## config.mk

```make
export PLATFORM = asap7
export DESIGN_NAME = rx_frame_decoder
export DESIGN_NICKNAME = d
export VERILOG_FILES = /design/src/rtl/rx_frame_decoder.sv
export SDC_FILE = /design/constraint.sdc
export NUM_CORES = 1
export LEC_CHECK = 0
export ABC_AREA = 1
export CORE_MARGIN = 1.5
export CORE_UTILIZATION = 40
export CORNER = BC
export CTS_BUF_LIST = BUFx8_ASAP7_75t_R
export CTS_CLUSTER_SIZE = 40
export DETAILED_ROUTE_END_ITERATION = 6
export DONT_BUFFER_PORTS = 1
export SYNTH_ARGS = -nofsm -noshare
export SYNTH_HDL_FRONTEND = slang
export SYNTH_SLANG_ARGS = --single-unit
```

## constraint.sdc

```tcl
# times in ps, capacitances in fF
create_clock -name i_clk -period 270 [get_ports i_clk]
set_input_delay 27 -clock i_clk [delete_from_list [all_inputs] [get_ports i_clk]]
set_output_delay 27 -clock i_clk [all_outputs]
set_load 5 [all_outputs]
```

## src/rtl/rx_frame_decoder.sv

```systemverilog
// rx_frame_decoder: receive-side MII-style byte stream decoder.
// Hunts for a 0x55 preamble followed by the 0xD5 SFD, then forwards
// the frame bytes with a one-cycle latency, runs the Ethernet FCS over
// them and reports length / CRC / framing status with a finish strobe.
// Optional build macro: RX_FCS_STRIP_EN. When defined, a 4-byte delay
// line holds back the trailing FCS so it is never forwarded. The FCS
// bytes are still checked and still counted in o_len.
module rx_frame_decoder #(
  parameter int pDATA_WIDTH = 8,
  parameter int pMAX_FRAME  = 1522,
  parameter int pMIN_FRAME  = 64,
  parameter int pMIN_PRE    = 1
) (
  input  logic                   i_clk,
  input  logic                   i_rst,
  input  logic                   i_dv_RX,
  input  logic                   i_er_RX,
  input  logic [pDATA_WIDTH-1:0] i_data_RX,
  output logic [pDATA_WIDTH-1:0] o_data_RX,
  output logic                   o_RX_data_valid,
  output logic                   o_RX_finish,
  output logic [10:0]            o_len,
  output logic                   o_crc_ok,
  output logic                   o_frame_err
);

  localparam logic [10:0]            MAX_LEN     = 11'(pMAX_FRAME);
  localparam logic [10:0]            MIN_LEN     = 11'(pMIN_FRAME);
  localparam logic [2:0]             PRE_MIN     = 3'(pMIN_PRE);
  localparam logic [31:0]            CRC_INIT    = 32'hFFFF_FFFF;
  localparam logic [31:0]            CRC_RESIDUE = 32'hC704_DD7B;
  localparam logic [pDATA_WIDTH-1:0] PRE_BYTE    = pDATA_WIDTH'(8'h55);
  localparam logic [pDATA_WIDTH-1:0] SFD_BYTE    = pDATA_WIDTH'(8'hD5);

  typedef enum logic [1:0] {
    ST_IDLE = 2'd0,
    ST_PRE  = 2'd1,
    ST_DATA = 2'd2,
    ST_DROP = 2'd3
  } state_t;

  // Ethernet CRC-32, MSB-first register with each byte fed LSB first.
  // Running it across data plus FCS leaves the fixed residue C704DD7B.
  function automatic logic [31:0] eth_crc32_8d(input logic [31:0]            crc,
                                               input logic [pDATA_WIDTH-1:0] d);
    logic [31:0] c;
    c = crc;
    for (int i = 0; i < pDATA_WIDTH; i++) begin
      if (c[31] ^ d[i]) c = {c[30:0], 1'b0} ^ 32'h04C1_1DB7;
      else              c = {c[30:0], 1'b0};
    end
    return c;
  endfunction

  // Length counter saturates at the top of the 11-bit field.
  function automatic logic [10:0] len_inc(input logic [10:0] v);
    return (v == 11'h7FF) ? v : v + 11'd1;
  endfunction

  // Preamble counter saturates at 7.
  function automatic logic [2:0] pre_inc(input logic [2:0] v);
    return (v == 3'd7) ? v : v + 3'd1;
  endfunction

  state_t                   state_q, state_d;
  logic [2:0]               pre_cnt_q, pre_cnt_d;
  logic [10:0]              len_q, len_d;
  logic [31:0]              crc_q, crc_d;
  logic                     err_q, err_d;
  logic [pDATA_WIDTH-1:0]   data_q, data_d;
  logic                     dvld_q, dvld_d;
  logic                     fin_q, fin_d;
  logic [10:0]              olen_q, olen_d;
  logic                     crc_ok_q, crc_ok_d;
  logic                     ferr_q, ferr_d;
  logic                     eof;

`ifdef RX_FCS_STRIP_EN
  logic [3:0][pDATA_WIDTH-1:0] dl_q;
  logic [2:0]                  fill_q, fill_d;
  logic                        dl_shift;
`endif

  // Next-state and next-output logic for the decoder FSM.
  always_comb begin
    state_d   = state_q;
    pre_cnt_d = pre_cnt_q;
    len_d     = len_q;
    crc_d     = crc_q;
    err_d     = err_q;
    data_d    = data_q;
    dvld_d    = 1'b0;
    fin_d     = 1'b0;
    olen_d    = olen_q;
    crc_ok_d  = crc_ok_q;
    ferr_d    = ferr_q;
    eof       = 1'b0;
`ifdef RX_FCS_STRIP_EN
    fill_d    = fill_q;
    dl_shift  = 1'b0;
`endif

    case (state_q)
      ST_IDLE: begin
        if (i_dv_RX && (i_data_RX == PRE_BYTE)) begin
          state_d   = ST_PRE;
          pre_cnt_d = 3'd1;
        end
      end

      ST_PRE: begin
        if (i_dv_RX && (i_data_RX == PRE_BYTE)) begin
          pre_cnt_d = pre_inc(pre_cnt_q);
        end else if (i_dv_RX && (i_data_RX == SFD_BYTE) && (pre_cnt_q >= PRE_MIN)) begin
          state_d = ST_DATA;
          crc_d   = CRC_INIT;
          len_d   = 11'd0;
          err_d   = 1'b0;
`ifdef RX_FCS_STRIP_EN
          fill_d  = 3'd0;
`endif
        end else begin
          // Anything else aborts the preamble silently.
          state_d = ST_IDLE;
        end
      end

      ST_DATA: begin
        if (!i_dv_RX) begin
          state_d = ST_IDLE;
          eof     = 1'b1;
        end else if (len_q == MAX_LEN) begin
          // One byte past the maximum: stop forwarding, flag oversize.
          state_d = ST_DROP;
          err_d   = 1'b1;
          len_d   = len_inc(len_q);
        end else begin
          crc_d = eth_crc32_8d(crc_q, i_data_RX);
          len_d = len_inc(len_q);
          if (i_er_RX) err_d = 1'b1;
`ifdef RX_FCS_STRIP_EN
          // Forward the byte sampled four bytes ago once the line is full.
          dl_shift = 1'b1;
          if (fill_q == 3'd4) begin
            data_d = dl_q[3];
            dvld_d = 1'b1;
          end else begin
            fill_d = fill_q + 3'd1;
          end
`else
          data_d = i_data_RX;
          dvld_d = 1'b1;
`endif
        end
      end

      ST_DROP: begin
        if (!i_dv_RX) begin
          state_d = ST_IDLE;
          eof     = 1'b1;
        end else begin
          len_d = len_inc(len_q);
        end
      end

      default: state_d = ST_IDLE;
    endcase

    // Frame status is captured on end-of-frame and held until the next one.
    if (eof) begin
      fin_d    = 1'b1;
      olen_d   = len_q;
      crc_ok_d = (crc_q == CRC_RESIDUE);
      ferr_d   = err_q | (len_q < MIN_LEN);
    end
  end

  // State, counters and registered outputs; reset discards any frame in flight.
  always_ff @(posedge i_clk or posedge i_rst) begin
    if (i_rst) begin
      state_q   <= ST_IDLE;
      pre_cnt_q <= 3'd0;
      len_q     <= 11'd0;
      crc_q     <= CRC_INIT;
      err_q     <= 1'b0;
      data_q    <= '0;
      dvld_q    <= 1'b0;
      fin_q     <= 1'b0;
      olen_q    <= 11'd0;
      crc_ok_q  <= 1'b0;
      ferr_q    <= 1'b0;
`ifdef RX_FCS_STRIP_EN
      fill_q    <= 3'd0;
`endif
    end else begin
      state_q   <= state_d;
      pre_cnt_q <= pre_cnt_d;
      len_q     <= len_d;
      crc_q     <= crc_d;
      err_q     <= err_d;
      data_q    <= data_d;
      dvld_q    <= dvld_d;
      fin_q     <= fin_d;
      olen_q    <= olen_d;
      crc_ok_q  <= crc_ok_d;
      ferr_q    <= ferr_d;
`ifdef RX_FCS_STRIP_EN
      fill_q    <= fill_d;
`endif
    end
  end

`ifdef RX_FCS_STRIP_EN
  // FCS hold-back delay line; contents are only used once fill reaches 4.
  always_ff @(posedge i_clk) begin
    if (dl_shift) dl_q <= {dl_q[2:0], i_data_RX};
  end
`endif

  assign o_data_RX       = data_q;
  assign o_RX_data_valid = dvld_q;
  assign o_RX_finish     = fin_q;
  assign o_len           = olen_q;
  assign o_crc_ok        = crc_ok_q;
  assign o_frame_err     = ferr_q;

endmodule

```

==> Yosys cells after proc, flatten, opt, wreduce, memory -nomap -nowiden <==
Cells that the tools add are included.
{ "totals": {"elab_cells": 130, "out_inout_bits": 23, "in_bits": 12, "reg_bits": 72} }
{ "classes": {"n_lt_le_gt_ge": 2, "n_mux": 62, "reduce_logical": 14, "eq_ne": 21, "bitwise_logic": 18, "addsub": 2} }
{ "ops": {"columns": ["operator", "n"], "rows": [
  ["$mux 32", 25],
  ["$mux 27", 8],
  ["$not 14->14", 8],
  ["$pmux 32 s2", 1],
  ["$mux 11", 4],
  ["$eq 32x32->1 const B", 1],
  ["$eq 11x11->1 const B", 2],
  ["$pmux 11 s2", 1],
  ["$ne 2x2->1 const B", 9],
  ["$reduce_and 5->1", 3],
  ["$mux 2", 6],
  ["$add 11x1->11 const B", 1],
  ["$lt 11x7->1 const B", 1],
  ["$mux 1", 11],
  ["$mux 3", 3],
  ["$eq 8x7->1 const B", 1],
  ["$eq 8x8->1 const B", 1],
  ["$pmux 2 s4", 1],
  ["$reduce_and 4->1", 2],
  ["$xor 1x1->1", 8],
  ["$ne 3x3->1 const B", 2],
  ["$pmux 3 s2", 1],
  ["$eq 2x2->1 const B", 2],
  ["$reduce_bool 2->1", 2],
  ["other kinds (13)", 15]
]} }

==> Logic depth before layout (Yosys ltp) <==
Gate-level depths: netlist of run 1.
{ "depth": {"ltp_word": 40, "depth_mapped": 10, "ltp_nobuf": 8} }

==> Worst setup path after synthesis of run 1 <==
OpenSTA, ideal clock, no wires.
{ "synth_timing": {"path_kind": "register to register", "from": "register crc_q[31]", "to": "register crc_q[9]", "synth_period_minus_slack_ps": 212.0, "path_stages_with_launch": 7, "setup_slack_ps": 58.0, "setup_ps": 15.4, "arrival_time_ps": 196.6, "cell_sequence": "DFFASRHQNx1 > XOR2x2 > XOR2x2 > NOR2x1 > NOR2x1 > XOR2x2 > AOI22x1"} }
{ "synth_via": {"elab_chain_len": 37, "elab_cells_between_ends": 38, "classes_between": "mux: 32; bitwise: 6"} }
{ "synth_lines": {"columns": ["item", "line_no", "source"], "rows": [
  ["from (decl)", "68", "logic [31:0] crc_q, crc_d;"],
  ["from (signal assigned)", "199", "crc_q <= crc_d;"],
  ["$xor 1x1->1 (*)", "49", "if (c[31] ^ d[i]) c = {c[30:0], 1'b0} ^ 32'h04C1_1DB7;"],
  ["$mux 27 (*)", "49", null],
  ["$mux 32 (*)", "132", "end else if (len_q == MAX_LEN) begin"],
  ["$mux 32 (*)", "129", "if (!i_dv_RX) begin"],
  ["$mux 32 (*)", "103", "case (state_q)"],
  ["$mux 27", "49", null],
  ["$mux 32 (*)", "132", null],
  ["$mux 32 (*)", "129", null],
  ["(+21 left out)", null, null],
  ["$mux 27 (*)", "49", null],
  ["$mux 32 (*)", "132", null],
  ["$mux 32 (*)", "129", null],
  ["$mux 32 (*)", "103", null],
  ["$mux 27 (*)", "49", null],
  ["$mux 32 (*)", "132", null],
  ["$mux 32 (*)", "129", null],
  ["$pmux 32 s2 (*)", "103", null]
]} }
Every way passes the cells marked *; elsewhere a longest branch is shown, timed or not. The select of a mux whose other input is x is not followed.
A chain may end at the register's enable or synchronous reset.

==> Final worst setup path of run 1 <==
{ "layout_timing": {"from": "register len_q[6]", "to": "register data_q[0], in the netlist o_data_RX[0]"} }
{ "layout_via": {"elab_chain_len": 3} }
{ "layout_lines": {"columns": ["item", "line_no", "source"], "rows": [
  ["from (decl)", "67", "logic [10:0] len_q, len_d;"],
  ["from (signal assigned)", "198", "len_q <= len_d;"],
  ["$eq 11x11->1", "132", null],
  ["$not 1->1 (no line)", null, null],
  ["$reduce_and 3->1 (no line)", null, null],
  ["to (signal assigned)", "201", "data_q <= data_d;"],
  ["to (decl)", "70", "logic [pDATA_WIDTH-1:0] data_q, data_d;"]
]} }
Every way passes these cells.

==> results.toml, run 1 <==
[run_status]
outcome = "finished, final reports clean"

[worst_setup_path]
cp_max_fo = 28
timing.critical_path.cells = "INVx1, AND3x1, AND2x2, AOI21x1, BUFx6f, BUFx3, NOR2x1, AO21x1, BUFx2"
cpMaxStageDelayCell = "DFFASRHQNx1"
end_kind = "flip-flop"
worstPathBufferInverterCount = 4
worst_ep_arrival_time_ps = 271
timing.critical_path.slowest_cell_delay_ps = 51
timing.critical_path.from_type = "flip-flop"
timing.setup.critical_path_class = "flip-flop to flip-flop"
critical_path.top_delay_family = "buffers and inverters"
critical_path_required_ps = 297

[floorplanning]
die-height_um = 15.8
fp-row-count = 47
placeableCoreArea_um2 = 162
die_outline_area_um2 = 251
start_util = 0.406
boundaryPins = 35
floorplan.die.width_um = 15.8

[clocking]
ctsHtreeMaxLevel = 3
worst_setup_hold_path_clk_slew_ps = 12
ctsLongestPathBuffers = 2
cts_sinks = 72
cts_tree = "done"
insertion_delay_ps = 42
post_cts.repair.setup_buffers = 0
cts-resized-gates = 0
cts-buffers-inserted = 9
number_of_buffers_added_to_fix_hold_violations_after_cts = 17
cts.root.buffer_cell = "BUFx8"

[sta]
worst_clock_skew_ps = 3.06
worst_slew_pin_slew_ps = 92.8
final.period_utilization = 0.905
hold_viol = 0
drv_slew = 0
period_needed_ps = 244
setup_repair_after_global_routing_missed_its_margin = "no"
setup_tns_ps = 0
max_freq_mhz = 4090
post-route-worst-setup-slack_ps = 25.6
timing.slew.headroom = 0.710
report.final.setup_viol = 0

[finish]
fin_nets = 566
layout-area-overhead-vs-synth_pct = 13.9
antennaDiodeCount = 0
layout-drive-gt1-share = 0.230

[yosys]
synth.distinct_cells = 28
synthTopCellsByArea = "DFFASRHQNx1 41%, XOR2x2 14%, NAND2x1 6.9%"
asyncSetResetFlopFracSynth = 1.00
yosysMostFrequentCell = "DFFASRHQNx1"
synth.top_cell.area_share = 0.414
synth.ff_latch_count = 72
syn-cell-area_um2 = 65.9
synth_sequential_area_ratio = 0.414
number_of_instances_in_the_synthesized_netlist = 456
synthDominantAreaCellType = "DFFASRHQNx1"
netlist_top_cells_count = "72 x DFFASRHQNx1, 71 x INVx1, 56 x XOR2x2"
syn-mean-instance-area_um2 = 0.144
ys.warnings.count = 1
synthFlopType = "DFFASRHQNx1"

[global_route]
groute.usage.overall = 0.0669
grt_pass1_vias = 3941
grt_max_degree = 29
grt_pass1_wl_um = 2100
global_route.overflow_total = 0

[place]
place_ws_ps = 40.2
port-buffer-count = 0
globalplace.congestion = 0.555
post-dp-hpwl_um = 971

[power_and_ir_drop]
p_clk_frac = 0.227
intPower_w = 0.000839
p_switching_w = 0.000522
p_leak_nw = 41.4
power.switching_fraction = 0.384
share_comb_of_total_power = 0.454
sequential_power_share = 0.318
ir_worst_vdd_mv = 4.29
power_per_cell_area_nw_per_um2 = 18100

[run]
maxCapViolations = 0

[min_path]
hp-class = "primary input to flip-flop"

[routing]
via_density = 6.68
route.m3.wl_um = 630
detailroute.via_count = 4346
wl_m2_um = 566
drc = 0
detailedRoute.firstPassIterationCount = 4
detail-route-antenna-nets = 0
drt_iter0_markers = 67
route.final.wire_length_um = 1330
route.detailed.wl_per_inst_um = 2.05
routed-wl-m4_um = 101
-- metal layers --
metal  vias up  global-route usage  share of wire
M7           -                   0              0
M6           0                   0              0
M5           0              0.0202          0.028
M4          30              0.0187          0.076
M3         209               0.131           0.47
M2        2517               0.157           0.42
M1        1590                   -              -
-- sequential cells by signal (all words and copies together), names as in the netlist --
register	flops
err_q	1
pre_cnt_q	3
o_RX_finish	1
crc_q	32
o_crc_ok	1
o_RX_data_valid	1
o_frame_err	1
o_len	11
len_q	11
o_data_RX	8
state_q	2
-- worst paths after layout --
| path | start | end | slack (ps) | depth (start not counted) |
|---|---|---|---|---|
| max | len_q[6]$_DFFE_PP0P_ | o_data_RX[0]$_DFFE_PP0P_ | 26 | 9 |
| min | i_er_RX | err_q$_DFFE_PP0P_ | 4 | 2 |
| max reg2reg | len_q[6]$_DFFE_PP0P_ | o_data_RX[0]$_DFFE_PP0P_ | 26 | 9 |
| min reg2reg | crc_q[18]$_DFFE_PP1P_ | crc_q[18]$_DFFE_PP1P_ | 39 | 1 |
| max in group asynchronous | i_rst | crc_q[6]$_DFFE_PP1P_ | 193 | 3 |
| min in group asynchronous | i_rst | len_q[9]$_DFFE_PP0P_ | 4 | 2 |
-- power groups by stage --
stage | sequential (W) | clock [W] | combinational [W]
3_5_place_dp | 0.000441 | 0 | 0.000608
2_1_floorplan | 0.000434 | 0 | 0.000564
3_3_place_gp | 0.000441 | 0 | 0.000608
4_1_cts | 0.000434 | 0.000313 | 0.000620
5_1_grt | 0.000437 | 0.000327 | 0.000643
6_report | 0.000434 | 0.000309 | 0.000619
-- per-stage QoR --
step	util	cell area [um^2]	hold slack, ps	power (W)	cells
after floorplan	-	69.0	29.9	0.000998	527
final	0.462	75.0	4.06	0.00136	651
after global routing	0.462	75.0	2.14	0.00141	651
after global placement	0.442	71.8	30.5	0.00105	619
after CTS	0.462	75.0	0.406	0.00137	650
after detailed placement	0.442	71.8	30.5	0.00105	619
-- placed cells by master, fill, tap and decap left out, drive strengths merged --
cell type,n
OR4,6
OR5,1
OA21,14
DFFASRHQN,72
AOI21,13
AOI22,27
NAND2,54
XOR2,56
XNOR2,9
TIEHI,72
NAND3,1
AND3,12
OA22,1
BUF,37
AO21,32
OAI22,1
AND2,3
NOR3,3
AND4,4
NOR2,38
AND5,2
INV,78
OAI21,21
-- layout make-up --
class / instances / area, um^2
timing repair buffer: 28 / 2.36
multi-input combinational: 298 / 34.3
fill: 841 / 87.4
sequential: 72 / 27.3
clock inverter: 5 / 0.335
tie: 72 / 3.15
tap: 94 / 2.74
inverter: 73 / 3.25
clock buffer: 9 / 1.57
-- worst register-to-register path: stages (launching register included) --
cell and delay, ps:
DFFASRHQNx1 51, INVx1 19, AND3x1 29, AND2x2 18
AOI21x1 10, BUFx6f 25, BUFx3 41, NOR2x1 12
AO21x1 13, BUFx2 13
-- cells by family (layout without fill, tap and decap cells) --
kind of cell / Yosys count / after routing / share of synthesized area
xor+xnor: 65 / 65 / 0.158
compound gates: 109 / 109 / 0.189
flops: 72 / 72 / 0.414
other cells: 1 / 72 / 0.000664
simple gates: 124 / 124 / 0.174
buf+inv: 85 / 115 / 0.0637
Power figures use the tool's default switching activity.
==> run 2, diff against run 1 <==
--- a/config.mk
+++ b/config.mk
@@ -6,13 +6,14 @@
 export NUM_CORES = 1
 export LEC_CHECK = 0
 export ABC_AREA = 1
-export CORE_MARGIN = 1.5
+export CORE_MARGIN = 1
 export CORE_UTILIZATION = 40
 export CORNER = BC
 export CTS_BUF_LIST = BUFx8_ASAP7_75t_R
 export CTS_CLUSTER_SIZE = 40
 export DETAILED_ROUTE_END_ITERATION = 6
 export DONT_BUFFER_PORTS = 1
+export PLACE_DENSITY = 0.62
 export SYNTH_ARGS = -nofsm -noshare
 export SYNTH_HDL_FRONTEND = slang
 export SYNTH_SLANG_ARGS = --single-unit
==> run 2 against run 1 <==
Clock power rose by 12%. Final area up 0.49%. Global-route usage grew 0.73 points. Via count shrank 1.4%. Register-to-register slack improved by 3 ps. Power rose by 2.7%. Maximum frequency grew 1.2%. Core utilization grew 0.22 points. Critical path depth decreased by 2. Sequential power about the same. Combinational power is essentially flat. First-iteration DRC count grew 22%. Critical endpoint is now len_q[8]$_DFFE_PP0P_.
==> results.toml, run 2 (synthesis results as in run 1) <==
[run_status]
outcome = "finished, final reports clean"

[routing]
detailroute.via_count = 4284
via_density = 6.56
detail-route-antenna-nets = 0
drc = 0
detailedRoute.firstPassIterationCount = 3
drt_iter0_markers = 82
route.final.wire_length_um = 1290
route.detailed.wl_per_inst_um = 1.98

[global_route]
groute.usage.overall = 0.0741
grt_pass1_wl_um = 2100
grt_max_degree = 41
grt_pass1_vias = 3992
global_route.overflow_total = 0

[place]
post-dp-hpwl_um = 942
port-buffer-count = 0
globalplace.congestion = 0.568
dpl_cell_area_um2 = 71.9

[min_path]
hp-start = "i_er_RX"
holdPathEnd = "err_q$_DFFE_PP0P_"
hp-class = "primary input to flip-flop"
worstHoldPathCells = 2

[sta]
period_needed_ps = 241
timing.slew.headroom = 0.402
setup_repair_after_global_routing_missed_its_margin = "no"
drv_slew = 0
worst_clock_skew_ps = 4.90
hold_viol = 0
setup_tns_ps = 0
max_freq_mhz = 4140
final.period_utilization = 0.894
worst_slew_pin_slew_ps = 191
report.final.setup_viol = 0

[worst_setup_path]
timing.critical_path.from_type = "flip-flop"
r2r_start = "len_q[0]$_DFFE_PP0P_"
reg2reg_slack_ps = 29
timing.setup.critical_path_class = "flip-flop to flip-flop"
critical_path_required_ps = 297
timing.reg2reg.worst_path_depth = 7
cpMaxStageDelayCell = "DFFASRHQNx1"
worstPathBufferInverterCount = 0
timing.critical_path.cells = "NOR2x1, AND3x1, AND3x1, NAND2x1, NAND2x2, NAND2x1, OAI21x1"
timing.critical_path.slowest_cell_delay_ps = 54
cp_max_fo = 21
worst_ep_arrival_time_ps = 268
end_kind = "flip-flop"
critical_path.top_delay_family = "simple AND/OR/NAND/NOR gates"
rr_endpoint = "len_q[8]$_DFFE_PP0P_"

[floorplanning]
fp-row-count = 47
start_util = 0.406
floorplan.die.width_um = 14.8
die_outline_area_um2 = 220
placeableCoreArea_um2 = 162
boundaryPins = 35
die-height_um = 14.8

[finish]
commonest_cells_after_routing_fill_and_taps_aside = "72 x DFFASRHQNx1, 72 x TIEHIx1, 70 x INVx1"
fin_nets = 566
area_occupied_by_registers_um2 = 27.3
layout-drive-gt1-share = 0.236
antennaDiodeCount = 0
multi_input_area_um2 = 34.3
fillerInstances = 817
regMostFlops = "crc_q"
max_reg_flops = 32
layout-area-overhead-vs-synth_pct = 14.5
postLayoutCellArea_um2 = 75.4

[power_and_ir_drop]
power_per_cell_area_nw_per_um2 = 18500
ir_worst_vdd_mv = 4.91
p_leak_nw = 42.0

[clocking]
cts_tree = "done"
cts-resized-gates = 0
ctsLongestPathBuffers = 2
cts.root.buffer_cell = "BUFx8"
insertion_delay_ps = 44
cts-buffers-inserted = 9
worst_setup_hold_path_clk_slew_ps = 17
cts_sinks = 72
post_cts.repair.setup_buffers = 0
number_of_buffers_added_to_fix_hold_violations_after_cts = 17
ctsHtreeMaxLevel = 3

[run]
maxCapViolations = 0
## run 2: changes by cell type in the layout (fill, tap and decap cells not counted)
cell / before / now
INVx1: 72 / 70
INVx2: 2 / 3
INVx5: 0 / 3
BUFx2: 18 / 17
INVx4: 2 / 0
BUFx3: 7 / 8
BUFx8: 9 / 10
INVx3: 2 / 3
## run 2: layout make-up
type	count	area share
tie	72	0.0418
multi-input combinational	298	0.455
timing repair buffer	28	0.0315
clock buffer	10	0.0232
tap	94	0.0363
inverter	73	0.0431
sequential	72	0.362
clock inverter	6	0.00677
## run 2: worst max-delay path by stage
| stage | slack, ps | cells after the start | start | to |
|---|---|---|---|---|
| final | 29 | 7 | len_q[0]$_DFFE_PP0P_ | len_q[8]$_DFFE_PP0P_ |
| after global routing | 21 | 7 | len_q[0]$_DFFE_PP0P_ | len_q[8]$_DFFE_PP0P_ |
| after CTS | 32 | 7 | len_q[0]$_DFFE_PP0P_ | len_q[5]$_DFFE_PP0P_ |
| after detailed placement | 35 | 7 | len_q[0]$_DFFE_PP0P_ | len_q[4]$_DFFE_PP0P_ |
| after global placement | 39 | 7 | len_q[0]$_DFFE_PP0P_ | len_q[5]$_DFFE_PP0P_ |
| after floorplan | 18 | 1 | i_rst | crc_q[0]$_DFFE_PP1P_ |
## run 2: metal layers
layer | GRT usage | wire length, um | vias to the layer above
M5 | 0.0235 | 30 | 0
M1 | - | - | 1592
M2 | 0.174 | 522 | 2448
M3 | 0.146 | 633 | 219
M6 | 0 | 0 | 0
M4 | 0.0189 | 104 | 25
M7 | 0 | 0 | -
## run 2: where the power goes
group          total (W)  internal [W]  switching [W]
logic           0.000619      0.000298       0.000321
clock network   0.000347      0.000181       0.000167
registers       0.000433      0.000383      0.0000499
## run 2: worst register-to-register path: cells and delay by family, from the launching register on
family | cells | stage delay, ps
compound gates | 1 | 8
simple gates | 6 | 163
flops | 1 | 54
## run 2: through the flow
stage | instances | utilization | hold WS [ps] | power, W | setup slack [ps]
floorplan | 527 | - | 29.9 | 0.000998 | 17.8
global route | 653 | 0.464 | 0.153 | 0.00144 | 21.0
CTS | 653 | 0.464 | 1.23 | 0.00140 | 31.7
detailed placement | 620 | 0.443 | 30.6 | 0.00105 | 34.8
global placement | 620 | 0.443 | 30.6 | 0.00104 | 39.2
finish | 653 | 0.464 | 2.27 | 0.00140 | 28.6
